### config.mk
export PLATFORM = ihp-sg13g2
export DESIGN_NAME = fp_convert_sched_flat
export DESIGN_NICKNAME = d
export VERILOG_FILES = /design/src/rtl/fpcs_pkg.sv /design/src/rtl/fp_convert_sched_if.sv /design/src/rtl/mag_extract.sv /design/src/rtl/fp_convert_sched.sv /design/src/flat_wrapper.sv
export SDC_FILE = /design/constraint.sdc
export NUM_CORES = 1
export LEC_CHECK = 0
export BUFFER_PORTS_ARGS = -buffer_cell sg13g2_buf_2
export CORE_UTILIZATION = 60
export DETAILED_ROUTE_END_ITERATION = 7
export PLACE_DENSITY = 0.87
export SYNTH_ARGS = -nofsm -noshare
export SYNTH_HDL_FRONTEND = slang
export SYNTH_SLANG_ARGS = --single-unit
### constraint.sdc
create_clock -name clk -period 2.52 [get_ports clk]
set_input_delay 0.378 -clock clk [delete_from_list [all_inputs] [get_ports clk]]
set_output_delay 0.378 -clock clk [all_outputs]
set_load 0.005 [all_outputs]
### src/rtl/fpcs_pkg.sv
// rtl/fpcs_pkg.sv - shared state encoding, default widths and saturation constant for fp_convert_sched
package fpcs_pkg;

  localparam int DW_DEF = 12;
  localparam int EW_DEF = 3;
  localparam int FW_DEF = 4;

  localparam logic [11:0] SAT_MAG = 12'h7FF;

  typedef enum logic [1:0] {
    S_IDLE  = 2'd0,
    S_NORM  = 2'd1,
    S_ROUND = 2'd2,
    S_DONE  = 2'd3
  } state_t;

endpackage

### src/rtl/fp_convert_sched_if.sv
// rtl/fp_convert_sched_if.sv - request/result bundle between two requesters, consumer and fp_convert_sched
interface fp_convert_sched_if #(
  parameter int DW = fpcs_pkg::DW_DEF,
  parameter int EW = fpcs_pkg::EW_DEF,
  parameter int FW = fpcs_pkg::FW_DEF
);

  logic          req0;
  logic          req1;
  logic [DW-1:0] din0;
  logic [DW-1:0] din1;
  logic [1:0]    gnt;
  logic          busy;
  logic          out_valid;
  logic          out_id;
  logic          out_s;
  logic [EW-1:0] out_e;
  logic [FW-1:0] out_f;
  logic          out_ready;

  modport master (
    output req0, req1, din0, din1, out_ready,
    input  gnt, busy, out_valid, out_id, out_s, out_e, out_f
  );

  modport slave (
    input  req0, req1, din0, din1, out_ready,
    output gnt, busy, out_valid, out_id, out_s, out_e, out_f
  );

endinterface

### src/rtl/mag_extract.sv
// rtl/mag_extract.sv - combinational two's-complement to sign/magnitude split; the most negative input saturates
module mag_extract #(
  parameter int DW = fpcs_pkg::DW_DEF
) (
  input  logic [DW-1:0] din,
  output logic          sign,
  output logic [DW-2:0] mag
);
  import fpcs_pkg::*;

  localparam int MW = DW - 1;
  localparam logic [MW-1:0] SAT = (DW == 12) ? MW'(SAT_MAG) : {MW{1'b1}};

  always_comb begin
    sign = din[DW-1];
    if (din == {1'b1, {MW{1'b0}}}) begin
      mag = SAT;
    end else if (din[DW-1]) begin
      // Low bits suffice: |din| = 2^MW - din[MW-1:0] fits MW bits once the minimum is excluded.
      mag = ~din[MW-1:0] + 1'b1;
    end else begin
      mag = din[MW-1:0];
    end
  end

endmodule

### src/rtl/fp_convert_sched.sv
// rtl/fp_convert_sched.sv - round-robin two-requester integer-to-minifloat converter; FPCS_ROUND_EN enables half-up rounding
module fp_convert_sched #(
  parameter int DW = fpcs_pkg::DW_DEF,
  parameter int EW = fpcs_pkg::EW_DEF,
  parameter int FW = fpcs_pkg::FW_DEF
) (
  input  logic                  clk,
  input  logic                  rst_n,
  fp_convert_sched_if.slave     bus
);
  import fpcs_pkg::*;

  localparam int MW = DW - 1;

  state_t        state_q, state_d;
  logic          prio_q, prio_d;
  logic [MW-1:0] mag_q, mag_d;
  logic [EW-1:0] exp_q, exp_d;
  logic          id_q, id_d;
  logic          sign_q, sign_d;
  logic [1:0]    gnt_q, gnt_d;
  logic          busy_q, busy_d;
  logic          out_valid_q, out_valid_d;
  logic          out_id_q, out_id_d;
  logic          out_s_q, out_s_d;
  logic [EW-1:0] out_e_q, out_e_d;
  logic [FW-1:0] out_f_q, out_f_d;

  logic          sel1;
  logic [DW-1:0] din_sel;
  logic          cap_sign;
  logic [MW-1:0] cap_mag;
  logic [FW-1:0] f_trunc;

  // prio_q high means requester 1 wins a tie.
  assign sel1    = bus.req1 & (~bus.req0 | prio_q);
  assign din_sel = sel1 ? bus.din1 : bus.din0;
  assign f_trunc = mag_q[MW-1 -: FW];

`ifdef FPCS_ROUND_EN
  logic rbit;
  assign rbit = mag_q[MW-1-FW];
`endif

  mag_extract #(.DW(DW)) u_mag_extract (
    .din  (din_sel),
    .sign (cap_sign),
    .mag  (cap_mag)
  );

  always_comb begin
    state_d     = state_q;
    prio_d      = prio_q;
    mag_d       = mag_q;
    exp_d       = exp_q;
    id_d        = id_q;
    sign_d      = sign_q;
    gnt_d       = 2'b00;
    busy_d      = busy_q;
    out_valid_d = out_valid_q;
    out_id_d    = out_id_q;
    out_s_d     = out_s_q;
    out_e_d     = out_e_q;
    out_f_d     = out_f_q;
    case (state_q)
      S_IDLE: begin
        if (bus.req0 || bus.req1) begin
          id_d    = sel1;
          sign_d  = cap_sign;
          mag_d   = cap_mag;
          exp_d   = '1;
          gnt_d   = sel1 ? 2'b10 : 2'b01;
          prio_d  = ~sel1;
          busy_d  = 1'b1;
          state_d = S_NORM;
        end
      end
      S_NORM: begin
        if (mag_q[MW-1] || exp_q == '0) begin
          state_d = S_ROUND;
        end else begin
          mag_d = mag_q << 1;
          exp_d = exp_q - 1'b1;
        end
      end
      S_ROUND: begin
        out_id_d    = id_q;
        out_s_d     = sign_q;
`ifdef FPCS_ROUND_EN
        if (rbit && f_trunc == '1) begin
          if (exp_q == '1) begin
            out_e_d = '1;
            out_f_d = '1;
          end else begin
            out_e_d = exp_q + 1'b1;
            out_f_d = {1'b1, {(FW-1){1'b0}}};
          end
        end else begin
          out_e_d = exp_q;
          out_f_d = f_trunc + FW'(rbit);
        end
`else
        out_e_d     = exp_q;
        out_f_d     = f_trunc;
`endif
        out_valid_d = 1'b1;
        state_d     = S_DONE;
      end
      S_DONE: begin
        if (bus.out_ready) begin
          out_valid_d = 1'b0;
          busy_d      = 1'b0;
          state_d     = S_IDLE;
        end
      end
      default: state_d = S_IDLE;
    endcase
  end

  always_ff @(posedge clk or negedge rst_n) begin
    if (!rst_n) begin
      state_q     <= S_IDLE;
      prio_q      <= 1'b0;
      mag_q       <= '0;
      exp_q       <= '0;
      id_q        <= 1'b0;
      sign_q      <= 1'b0;
      gnt_q       <= 2'b00;
      busy_q      <= 1'b0;
      out_valid_q <= 1'b0;
      out_id_q    <= 1'b0;
      out_s_q     <= 1'b0;
      out_e_q     <= '0;
      out_f_q     <= '0;
    end else begin
      state_q     <= state_d;
      prio_q      <= prio_d;
      mag_q       <= mag_d;
      exp_q       <= exp_d;
      id_q        <= id_d;
      sign_q      <= sign_d;
      gnt_q       <= gnt_d;
      busy_q      <= busy_d;
      out_valid_q <= out_valid_d;
      out_id_q    <= out_id_d;
      out_s_q     <= out_s_d;
      out_e_q     <= out_e_d;
      out_f_q     <= out_f_d;
    end
  end

  assign bus.gnt       = gnt_q;
  assign bus.busy      = busy_q;
  assign bus.out_valid = out_valid_q;
  assign bus.out_id    = out_id_q;
  assign bus.out_s     = out_s_q;
  assign bus.out_e     = out_e_q;
  assign bus.out_f     = out_f_q;

endmodule

### src/flat_wrapper.sv
// flat-port wrapper written by rule: the top's interface ports become plain ports
module fp_convert_sched_flat import fpcs_pkg::*;
#(
  parameter int DW = fpcs_pkg::DW_DEF,
  parameter int EW = fpcs_pkg::EW_DEF,
  parameter int FW = fpcs_pkg::FW_DEF
)
  (clk, rst_n, bus_req0, bus_req1, bus_din0, bus_din1, bus_out_ready, bus_gnt, bus_busy, bus_out_valid, bus_out_id, bus_out_s, bus_out_e, bus_out_f);
  fp_convert_sched_if #(.DW(DW), .EW(EW), .FW(FW)) bus_i ();
  input  logic clk;
  input  logic rst_n;
  input wire logic [$bits(bus_i.req0)-1:0] bus_req0;
  input wire logic [$bits(bus_i.req1)-1:0] bus_req1;
  input wire logic [$bits(bus_i.din0)-1:0] bus_din0;
  input wire logic [$bits(bus_i.din1)-1:0] bus_din1;
  input wire logic [$bits(bus_i.out_ready)-1:0] bus_out_ready;
  output wire logic [$bits(bus_i.gnt)-1:0] bus_gnt;
  output wire logic [$bits(bus_i.busy)-1:0] bus_busy;
  output wire logic [$bits(bus_i.out_valid)-1:0] bus_out_valid;
  output wire logic [$bits(bus_i.out_id)-1:0] bus_out_id;
  output wire logic [$bits(bus_i.out_s)-1:0] bus_out_s;
  output wire logic [$bits(bus_i.out_e)-1:0] bus_out_e;
  output wire logic [$bits(bus_i.out_f)-1:0] bus_out_f;
  assign bus_i.req0 = bus_req0;
  assign bus_i.req1 = bus_req1;
  assign bus_i.din0 = bus_din0;
  assign bus_i.din1 = bus_din1;
  assign bus_i.out_ready = bus_out_ready;
  assign bus_gnt = bus_i.gnt;
  assign bus_busy = bus_i.busy;
  assign bus_out_valid = bus_i.out_valid;
  assign bus_out_id = bus_i.out_id;
  assign bus_out_s = bus_i.out_s;
  assign bus_out_e = bus_i.out_e;
  assign bus_out_f = bus_i.out_f;
  fp_convert_sched #(.DW(DW), .EW(EW), .FW(FW)) u_core (.clk(clk), .rst_n(rst_n), .bus(bus_i));
endmodule
==> results.json, run 1 <==
{
  "status": "complete, no violations",
  "max-vdd-ir-drop_v": 0.004489,
  "drt_iter0_markers": 75,
  "drt-metal2-wl_um": 3175,
  "synth_top_area_cell": "dfrbpq_1",
  "drc_errors": 0,
  "startpoint": "u_core.state_q[1]$_DFFE_PN0P_",
  "syn_avg_cell_area_um2": 15.71,
  "path_cells": "nand2b_2 > nor3_1 > nor2_1 > buf_1 > nor3_1 > a221oi_1",
  "final_core_util": 0.7291,
  "cts-resized-gates": 0,
  "place_congestion": 0.5427,
  "drt-wirelength-per-cell_um": 22.81,
  "metal4RoutedLength_um": 111,
  "ys_top_cells_by_area": "dfrbpq_1 (46%), o21ai_1 (8.4%), nand2_1 (6.3%)",
  "clock-sinks": 32,
  "rsz0062_at_grt": "false",
  "numCtsBuffers": 9,
  "cts.clk_slew.worst_paths_ns": 0.04,
  "fmax_ghz": 0.7303,
  "cp.required_ns": 2.60,
  "critical_path_class": "flip-flop to flip-flop",
  "placed_area_um2": 3816,
  "grt_antenna_before_repair": 0,
  "crit_top_cell": "nor3_1",
  "r2r_end": "u_core.mag_q[8]$_DFFE_PN0P_",
  "area_growth_pct": 14.72,
  "syn_inst": 219,
  "routed_wl_um": 6203,
  "final_nets": 303,
  "die_x_um": 110.7,
  "n_antenna_cell": 0,
  "crit_path_end_kind": "flip-flop",
  "crit_fanout": 8,
  "cts_tree": "done",
  "synth_cell_type_count": 31,
  "synth-seq-cells": 32,
  "yosysWarnings": 1,
  "root_buffer": "buf_4",
  "ff_latch_area_um2": 1568,
  "clk_latency_ns": 0.21,
  "worst_r2r_path_depth": 6,
  "cp-start-kind": "flip-flop",
  "finClkSkew_ns": 0.003105,
  "hold_violations": 0,
  "yosysTopAreaCellShare": 0.4557,
  "fin_crit_ns": 1.369,
  "relSlewSlack": 0.8940,
  "seq_area_frac_synth": 0.4557,
  "reg2reg_from": "u_core.state_q[1]$_DFFE_PN0P_",
  "power_density_nw_per_um2": 487.3,
  "cpPeakStageDelay_ns": 0.24,
  "grt_pass1_wl_um": 9842,
  "finalInstanceArea_um2": 3946,
  "syn_nets": 248,
  "grt_overflow": 0,
  "io_pins": 42,
  "layout_common_cells": "buf_2 (41), o21ai_1 (32), dfrbpq_1 (32)",
  "port_buffers": 41,
  "min_to": "u_core.bus.out_e[0]$_DFFE_PN0P_",
  "final_common_cell": "buf_2",
  "metal3_length_um": 2911,
  "core_um2": 5412,
  "min_period_over_period": 0.5434,
  "cts_hold_buf": 0,
  "power.leakage_nw": 112.5,
  "r2r_slack_ns": 1.15,
  "vias_per_cell": 6.390,
  "hold_start": "u_core.bus.out_e[0]$_DFFE_PN0P_",
  "drv_fanout": 0,
  "cts.repair_timing.setup_buffer_count": 0,
  "die_h_um": 110.7,
  "hold_class": "flip-flop to flip-flop",
  "slew_violations": 0,
  "tightest_slew_ns": 0.2657,
  "multi_input_area_um2": 1751,
  "hpwl_um": 4930,
  "holdPathStages": 2,
  "cts_buffer_depth": 2,
  "syn_area_um2": 3440,
  "tns_ns": 0,
  "tap_cells": 0,
  "grt_pass1_vias": 1697,
  "cts_max_level": 3,
  "p_total_mw": 1.923,
  "track_usage": 0.07202,
  "ant_nets": 0,
  "holdWs_ns": 0.2806,
  "cp_slowest_cell": "nor3_1",
  "vias": 1738,
  "rows": 19,
  "grt_max_degree": 9,
  "setup_violations": 0,
  "drive_above_1_share": 0.2132,
  "crit_arrival_ns": 1.45,
  "fillCellCount": 260,
  "start_util": 0.6356,
  "dieArea_um2": 12260,
  "dr.pass1.iters": 4,
  "drv_cap": 0
}
-- synthesized netlist by cell type (all sizes together) --
| master | count |
|---|---|
| inv | 7 |
| nor3 | 13 |
| a21oi | 8 |
| nand3 | 2 |
| dfrbpq | 32 |
| a221oi | 3 |
| mux2 | 10 |
| or2 | 2 |
| nor4 | 3 |
| and2 | 2 |
| nand4 | 2 |
| nand3b | 1 |
| and3 | 2 |
| a22oi | 7 |
| or3 | 5 |
| o21ai | 32 |
| nor2b | 3 |
| nor2 | 17 |
| xnor2 | 5 |
| xor2 | 7 |
| nand2 | 30 |
| a21o | 5 |
| buf | 9 |
| nand2b | 10 |
| or4 | 2 |
-- worst max-delay path by stage --
stage | to | slack (ns) | depth (start not counted)
floorplan | u_core.mag_q[9]$_DFFE_PN0P_ | 1.23 | 7
global placement | u_core.mag_q[4]$_DFFE_PN0P_ | 1.07 | 8
detailed placement | u_core.mag_q[8]$_DFFE_PN0P_ | 1.02 | 7
CTS | u_core.mag_q[8]$_DFFE_PN0P_ | 1.16 | 6
global route | u_core.mag_q[8]$_DFFE_PN0P_ | 1.03 | 6
finish | u_core.mag_q[8]$_DFFE_PN0P_ | 1.15 | 6
-- stage by stage --
stage | instances | setup WS [ns]
after floorplan | 219 | 1.230
after global placement | 263 | 1.073
after detailed placement | 263 | 1.019
after CTS | 272 | 1.164
after global routing | 272 | 1.033
final | 272 | 1.151
-- layout make-up --
type	instances	area share
multi-input cells	171	0.4437
flip-flops and latches	32	0.3972
repair buffers	53	0.1163
clock buffers	9	0.03310
inverters	7	0.009655
-- critical path: cells and delay by family, from the launching register on --
family | cells | cell delay (ns)
buffers and inverters | 1 | 0.18
AO/OA/AOI/OAI | 1 | 0.07
AND/OR/NAND/NOR | 4 | 0.75
flip-flops | 1 | 0.22
-- state kept, by name (all words and copies together), names as in the netlist, 2 cells and up --
signal,flops
u_core.bus.gnt,2
u_core.bus.out_e,3
u_core.mag_q,11
u_core.bus.out_f,4
u_core.exp_q,3
u_core.state_q,2
-- power breakdown --
| group | internal (mW) | switching (mW) |
|---|---|---|
| logic | 0.261 | 0.305 |
| clock network | 0.130 | 0.111 |
| registers | 1.02 | 0.0924 |
-- cell families (layout without fill, tap and decap cells) --
logic type | after synthesis | after routing | synth area share
AOI/OAI and AO/OA | 55 | 55 | 0.1587
buffers and inverters | 16 | 69 | 0.03534
and+or+nand+nor | 94 | 94 | 0.2469
xor gates and xnor gates | 12 | 12 | 0.05064
muxes | 10 | 10 | 0.05275
DFF | 32 | 32 | 0.4557
-- metal layers --
metal   track usage  up-vias  part of all wire
Metal3       0.1159       33              0.47
Metal2       0.1782      802              0.51
Metal4     0.001963        4             0.018
Metal1            -      899                 -
Metal5            0        -           0.00064
Power figures use the tool's default switching activity.
==> run 2, diff against run 1 <==
--- a/config.mk
+++ b/config.mk
@@ -6,9 +6,9 @@
 export NUM_CORES = 1
 export LEC_CHECK = 0
 export BUFFER_PORTS_ARGS = -buffer_cell sg13g2_buf_2
-export CORE_UTILIZATION = 60
+export CORE_UTILIZATION = 50
 export DETAILED_ROUTE_END_ITERATION = 7
-export PLACE_DENSITY = 0.87
+export PLACE_DENSITY = 0.77
 export SYNTH_ARGS = -nofsm -noshare
 export SYNTH_HDL_FRONTEND = slang
 export SYNTH_SLANG_ARGS = --single-unit
==> constraint.sdc (replaced) <==
create_clock -name clk -period 1.2 [get_ports clk]
set_input_delay 0.18 -clock clk [delete_from_list [all_inputs] [get_ports clk]]
set_output_delay 0.18 -clock clk [all_outputs]
set_load 0.005 [all_outputs]
==> results.json, run 2 (synthesized netlist as in run 1, its figures left out) <==
{
  "power_density_nw_per_um2": 985.9,
  "numCtsBuffers": 9,
  "fmax_ghz": 0.8844,
  "cpPeakStageDelay_ns": 0.19,
  "cp-start-kind": "flip-flop",
  "drive_above_1_share": 0.2164,
  "grt_pass1_wl_um": 11180,
  "final_nets": 336,
  "port_buffers": 41,
  "cts.clk_slew.worst_paths_ns": 0.04,
  "grt_max_degree": 9,
  "final_common_cell": "buf_2",
  "slew_violations": 0,
  "placed_area_um2": 4032,
  "n_antenna_cell": 0,
  "tightest_slew_ns": 0.2360,
  "vias_per_cell": 6.062,
  "rows": 21,
  "critical_path_class": "flip-flop to flip-flop",
  "crit_fanout": 6,
  "multi_input_area_um2": 1782,
  "cts_max_level": 3,
  "cts_hold_buf": 0,
  "largest_reg_flops": 11,
  "tap_cells": 0,
  "die_h_um": 117.9,
  "clk_latency_ns": 0.22,
  "dieArea_um2": 13910,
  "hold_class": "primary input to flip-flop",
  "post-place-ws_ns": -0.01262,
  "drc_errors": 0,
  "layout_common_cells": "buf_2 (43), buf_1 (42), o21ai_1 (32), dfrbpq_1 (32), nand2_1 (29)",
  "holdWs_ns": 0.1901,
  "core_um2": 6554,
  "setup_ws_ns": 0.06928,
  "finalInstanceArea_um2": 4237,
  "relSlewSlack": 0.9059,
  "vias": 1849,
  "busiest_layer": "Metal2",
  "min_period_over_period": 0.9423,
  "setup_violations": 0,
  "root_buffer": "buf_4",
  "grt_use_metal2": 0.1743,
  "final_core_util": 0.6465,
  "largest_register": "u_core.mag_q",
  "drt_iter0_markers": 181,
  "path_cells": "nor2b_1 > nor2_2 > buf_1 > mux2_1 > nand2_1 > xor2_1 > a22oi_1",
  "fillCellCount": 342,
  "grt_overflow": 0,
  "power.leakage_nw": 169.1,
  "area_growth_pct": 23.15,
  "finClkSkew_ns": 0.002737,
  "metal4_usage": 0.005810,
  "cp_slowest_cell": "dfrbpq_1",
  "crit_arrival_ns": 1.22,
  "crit_path_end_kind": "flip-flop",
  "io_pins": 42,
  "p_total_mw": 4.177,
  "hold_violations": 0,
  "track_usage": 0.07175,
  "grt_pass1_vias": 1898,
  "grt_antenna_before_repair": 0,
  "status": "complete, no violations",
  "drv_cap": 0,
  "rsz0062_at_grt": "true",
  "clock-sinks": 32,
  "place_congestion": 0.5014,
  "hpwl_um": 5482,
  "start_util": 0.5249,
  "drt-wirelength-per-cell_um": 22.49,
  "drv_fanout": 0,
  "cts_tree": "done",
  "ant_nets": 0,
  "die_x_um": 117.9,
  "cts_buffer_depth": 2,
  "fin_crit_ns": 1.131,
  "max-vdd-ir-drop_v": 0.007925,
  "ff_latch_area_um2": 1568,
  "routed_wl_um": 6860,
  "cp.required_ns": 1.29,
  "metal3_usage": 0.1149,
  "dr.pass1.iters": 4
}
-- run 2: critical path, delay by kind of cell (launching register included) --
family,cells,cell delay (ns)
and+or+nand+nor,3,0.34
DFF,1,0.19
muxes,1,0.18
xor gates and xnor gates,1,0.11
buffers and inverters,1,0.10
AOI/OAI and AO/OA,1,0.08
-- run 2: metrics by stage --
step           cells  setup TNS, ns
3_5_place_dp     290       -0.02529
5_1_grt          305      -0.007525
4_1_cts          299              0
2_1_floorplan    219              0
6_report         305              0
3_3_place_gp     290      -0.005525
-- run 2: final timing paths --
check                      slack, ns                          endpoint                            start  cells past startpoint
setup reg to reg                0.07       u_core.mag_q[4]$_DFFE_PN0P_        u_core.prio_q$_DFFE_PN0P_                      7
setup / recovery                0.07       u_core.mag_q[4]$_DFFE_PN0P_        u_core.prio_q$_DFFE_PN0P_                      7
hold reg to reg                 0.28   u_core.bus.out_e[0]$_DFFE_PN0P_  u_core.bus.out_e[0]$_DFFE_PN0P_                      2
hold / removal                  0.19  u_core.bus.out_valid$_DFFE_PN0P_                    bus_out_ready                      4
max in group asynchronous       0.71       u_core.mag_q[0]$_DFFE_PN0P_                            rst_n                      2
min in group asynchronous       0.20      u_core.bus.out_s$_DFFE_PN0P_                            rst_n                      1
-- run 2: cell type report --
type / count / share of cell area
Sequential cell: 32 / 0.3700
Timing Repair Buffer: 86 / 0.1696
Inverter: 7 / 0.008994
Clock buffer: 9 / 0.03084
Multi-Input combinational cell: 171 / 0.4206
-- run 2: repair_timing --
item                       CTS  global route
setup endpoints to repair    0             7
gates resized for setup      0             5
setup buffers                0             6
-- run 2: report_power, final --
part	switching, mW	total [mW]	internal [mW]
Sequential	0.202	2.35	2.15
Clock	0.227	0.500	0.273
Combinational	0.685	1.32	0.639
Total	1.11	4.18	3.06
-- run 2: layer usage --
layer | wire [µm] | share of wire
Metal2 | 3295 | 0.48
Metal3 | 3106 | 0.45
Metal4 | 459 | 0.067
Metal5 | 0 | 0
==> run 3, diff against run 2 <==
--- a/config.mk
+++ b/config.mk
@@ -8,7 +8,7 @@
 export BUFFER_PORTS_ARGS = -buffer_cell sg13g2_buf_2
 export CORE_UTILIZATION = 50
 export DETAILED_ROUTE_END_ITERATION = 7
-export PLACE_DENSITY = 0.77
+export PLACE_DENSITY = 0.75
 export SYNTH_ARGS = -nofsm -noshare
 export SYNTH_HDL_FRONTEND = slang
 export SYNTH_SLANG_ARGS = --single-unit
==> results.json, run 3 (synthesized netlist as in run 1, its figures left out) <==
{
  "drv_fanout": 0,
  "setup_violations": 0,
  "critical_path_class": "flip-flop to flip-flop",
  "die_h_um": 117.9,
  "routed_wl_um": 6746,
  "hold_violations": 0,
  "grt_pass1_vias": 1850,
  "vias_per_cell": 5.957,
  "r2r_end": "u_core.mag_q[4]$_DFFE_PN0P_",
  "largest_reg_flops": 11,
  "ant_nets": 0,
  "drt-wirelength-per-cell_um": 22.26,
  "numCtsBuffers": 9,
  "vias": 1805,
  "fin_crit_ns": 1.143,
  "fmax_ghz": 0.8749,
  "drv_cap": 0,
  "cts_max_level": 3,
  "cts.clk_slew.worst_paths_ns": 0.04,
  "grt_overflow": 0,
  "final_nets": 334,
  "die_x_um": 117.9,
  "io_pins": 42,
  "tightest_slew_ns": 0.2392,
  "power_density_nw_per_um2": 989.5,
  "layout_common_cells": "buf_2 (45), buf_1 (39), o21ai_1 (32), dfrbpq_1 (32), nand2_1 (29)",
  "relSlewSlack": 0.9046,
  "max-vdd-ir-drop_v": 0.005320,
  "drc_errors": 0,
  "drt_iter0_markers": 139,
  "area_growth_pct": 21.68,
  "dpl.cell_count": 285,
  "final_common_cell": "buf_2",
  "instances_no_fill": 303,
  "cp.required_ns": 1.29,
  "status": "complete, no violations",
  "reg2reg_from": "u_core.prio_q$_DFFE_PN0P_",
  "track_usage": 0.06778,
  "tap_cells": 0,
  "largest_register": "u_core.mag_q",
  "power.leakage_nw": 170.6,
  "root_buffer": "buf_4",
  "crit_arrival_ns": 1.23,
  "rows": 21,
  "crit_path_end_kind": "flip-flop",
  "min_period_over_period": 0.9525,
  "dr.pass1.iters": 4,
  "grt_pass1_wl_um": 10630,
  "slew_violations": 0,
  "n_antenna_cell": 0,
  "drive_above_1_share": 0.2112,
  "holdWs_ns": 0.1747,
  "fillCellCount": 345,
  "hpwl_um": 5293,
  "start_util": 0.5249,
  "place_congestion": 0.5063,
  "grt_max_degree": 9,
  "port_buffers": 41,
  "core_um2": 6554,
  "worst_r2r_path_depth": 7,
  "hold_class": "primary input to asynchronous set/reset pin",
  "cts_buffer_depth": 2,
  "clk_latency_ns": 0.21,
  "r2r_slack_ns": 0.06,
  "crit_fanout": 7,
  "grt_antenna_before_repair": 0,
  "cts_hold_buf": 0,
  "finClkSkew_ns": 0.002742,
  "cp-start-kind": "flip-flop",
  "dieArea_um2": 13910,
  "clock-sinks": 32,
  "cts_tree": "done"
}
run 3: through the flow:
stage	area [µm²]	TNS, ns	power [mW]	setup slack, ns	util
2_1_floorplan	3440	0	3.128	0.1085	-
3_3_place_gp	3977	0	3.562	0.005974	0.6069
3_5_place_dp	3977	-0.02775	3.598	-0.02088	0.6069
4_1_cts	4108	0	4.117	0.03044	0.6268
5_1_grt	4186	-0.03835	4.407	-0.03314	0.6387
6_report	4186	0	4.142	0.05697	0.6387
run 3: repair_timing:
action / 4_1_cts / 5_1_grt
endpoints found under the hold margin: 0 / 0
setup endpoints to repair: 0 / 9
setup buffers: 0 / 9
resized for setup: 0 / 5
run 3: area by class of cell:
cell class              instances  area [µm²]  share of cell area
repair buffers                 84       691.3              0.1651
inverters                       7       38.10            0.009103
multi-input cells             171        1758              0.4200
flip-flops and latches         32        1568              0.3745
clock buffers                   9       130.6             0.03121
run 3: worst max-delay path by stage:
stage	start	slack (ns)	endpoint	cells after the start
final	u_core.prio_q$_DFFE_PN0P_	0.06	u_core.mag_q[4]$_DFFE_PN0P_	7
after floorplan	bus_din0[1]	0.11	u_core.mag_q[9]$_DFFE_PN0P_	7
after global placement	bus_din1[1]	0.006	u_core.mag_q[9]$_DFFE_PN0P_	7
after detailed placement	bus_din1[1]	-0.02	u_core.mag_q[7]$_DFFE_PN0P_	7
after CTS	u_core.state_q[1]$_DFFE_PN0P_	0.03	u_core.mag_q[7]$_DFFE_PN0P_	5
after global routing	u_core.prio_q$_DFFE_PN0P_	-0.03	u_core.mag_q[10]$_DFFE_PN0P_	7
run 3: power by group:
part           internal (mW)  switching (mW)  total, mW
sequential              2.15           0.201       2.35
clock                  0.273           0.229      0.503
combinational          0.623           0.665       1.29
total                   3.05            1.10       4.14
run 3: routing by layer:
metal	up-vias	wire, µm	global-route usage
Metal1	963	-	-
Metal2	785	3492	0.1661
Metal3	57	3060	0.1105
Metal4	0	193	0.001367
Metal5	-	0	0
run 3: critical path: stages (launching register included):
cell	delay, ns
dfrbpq_1	0.19
nor2b_1	0.13
nor2_2	0.12
buf_1	0.09
mux2_1	0.18
nand2_1	0.09
xor2_1	0.12
a22oi_1	0.09
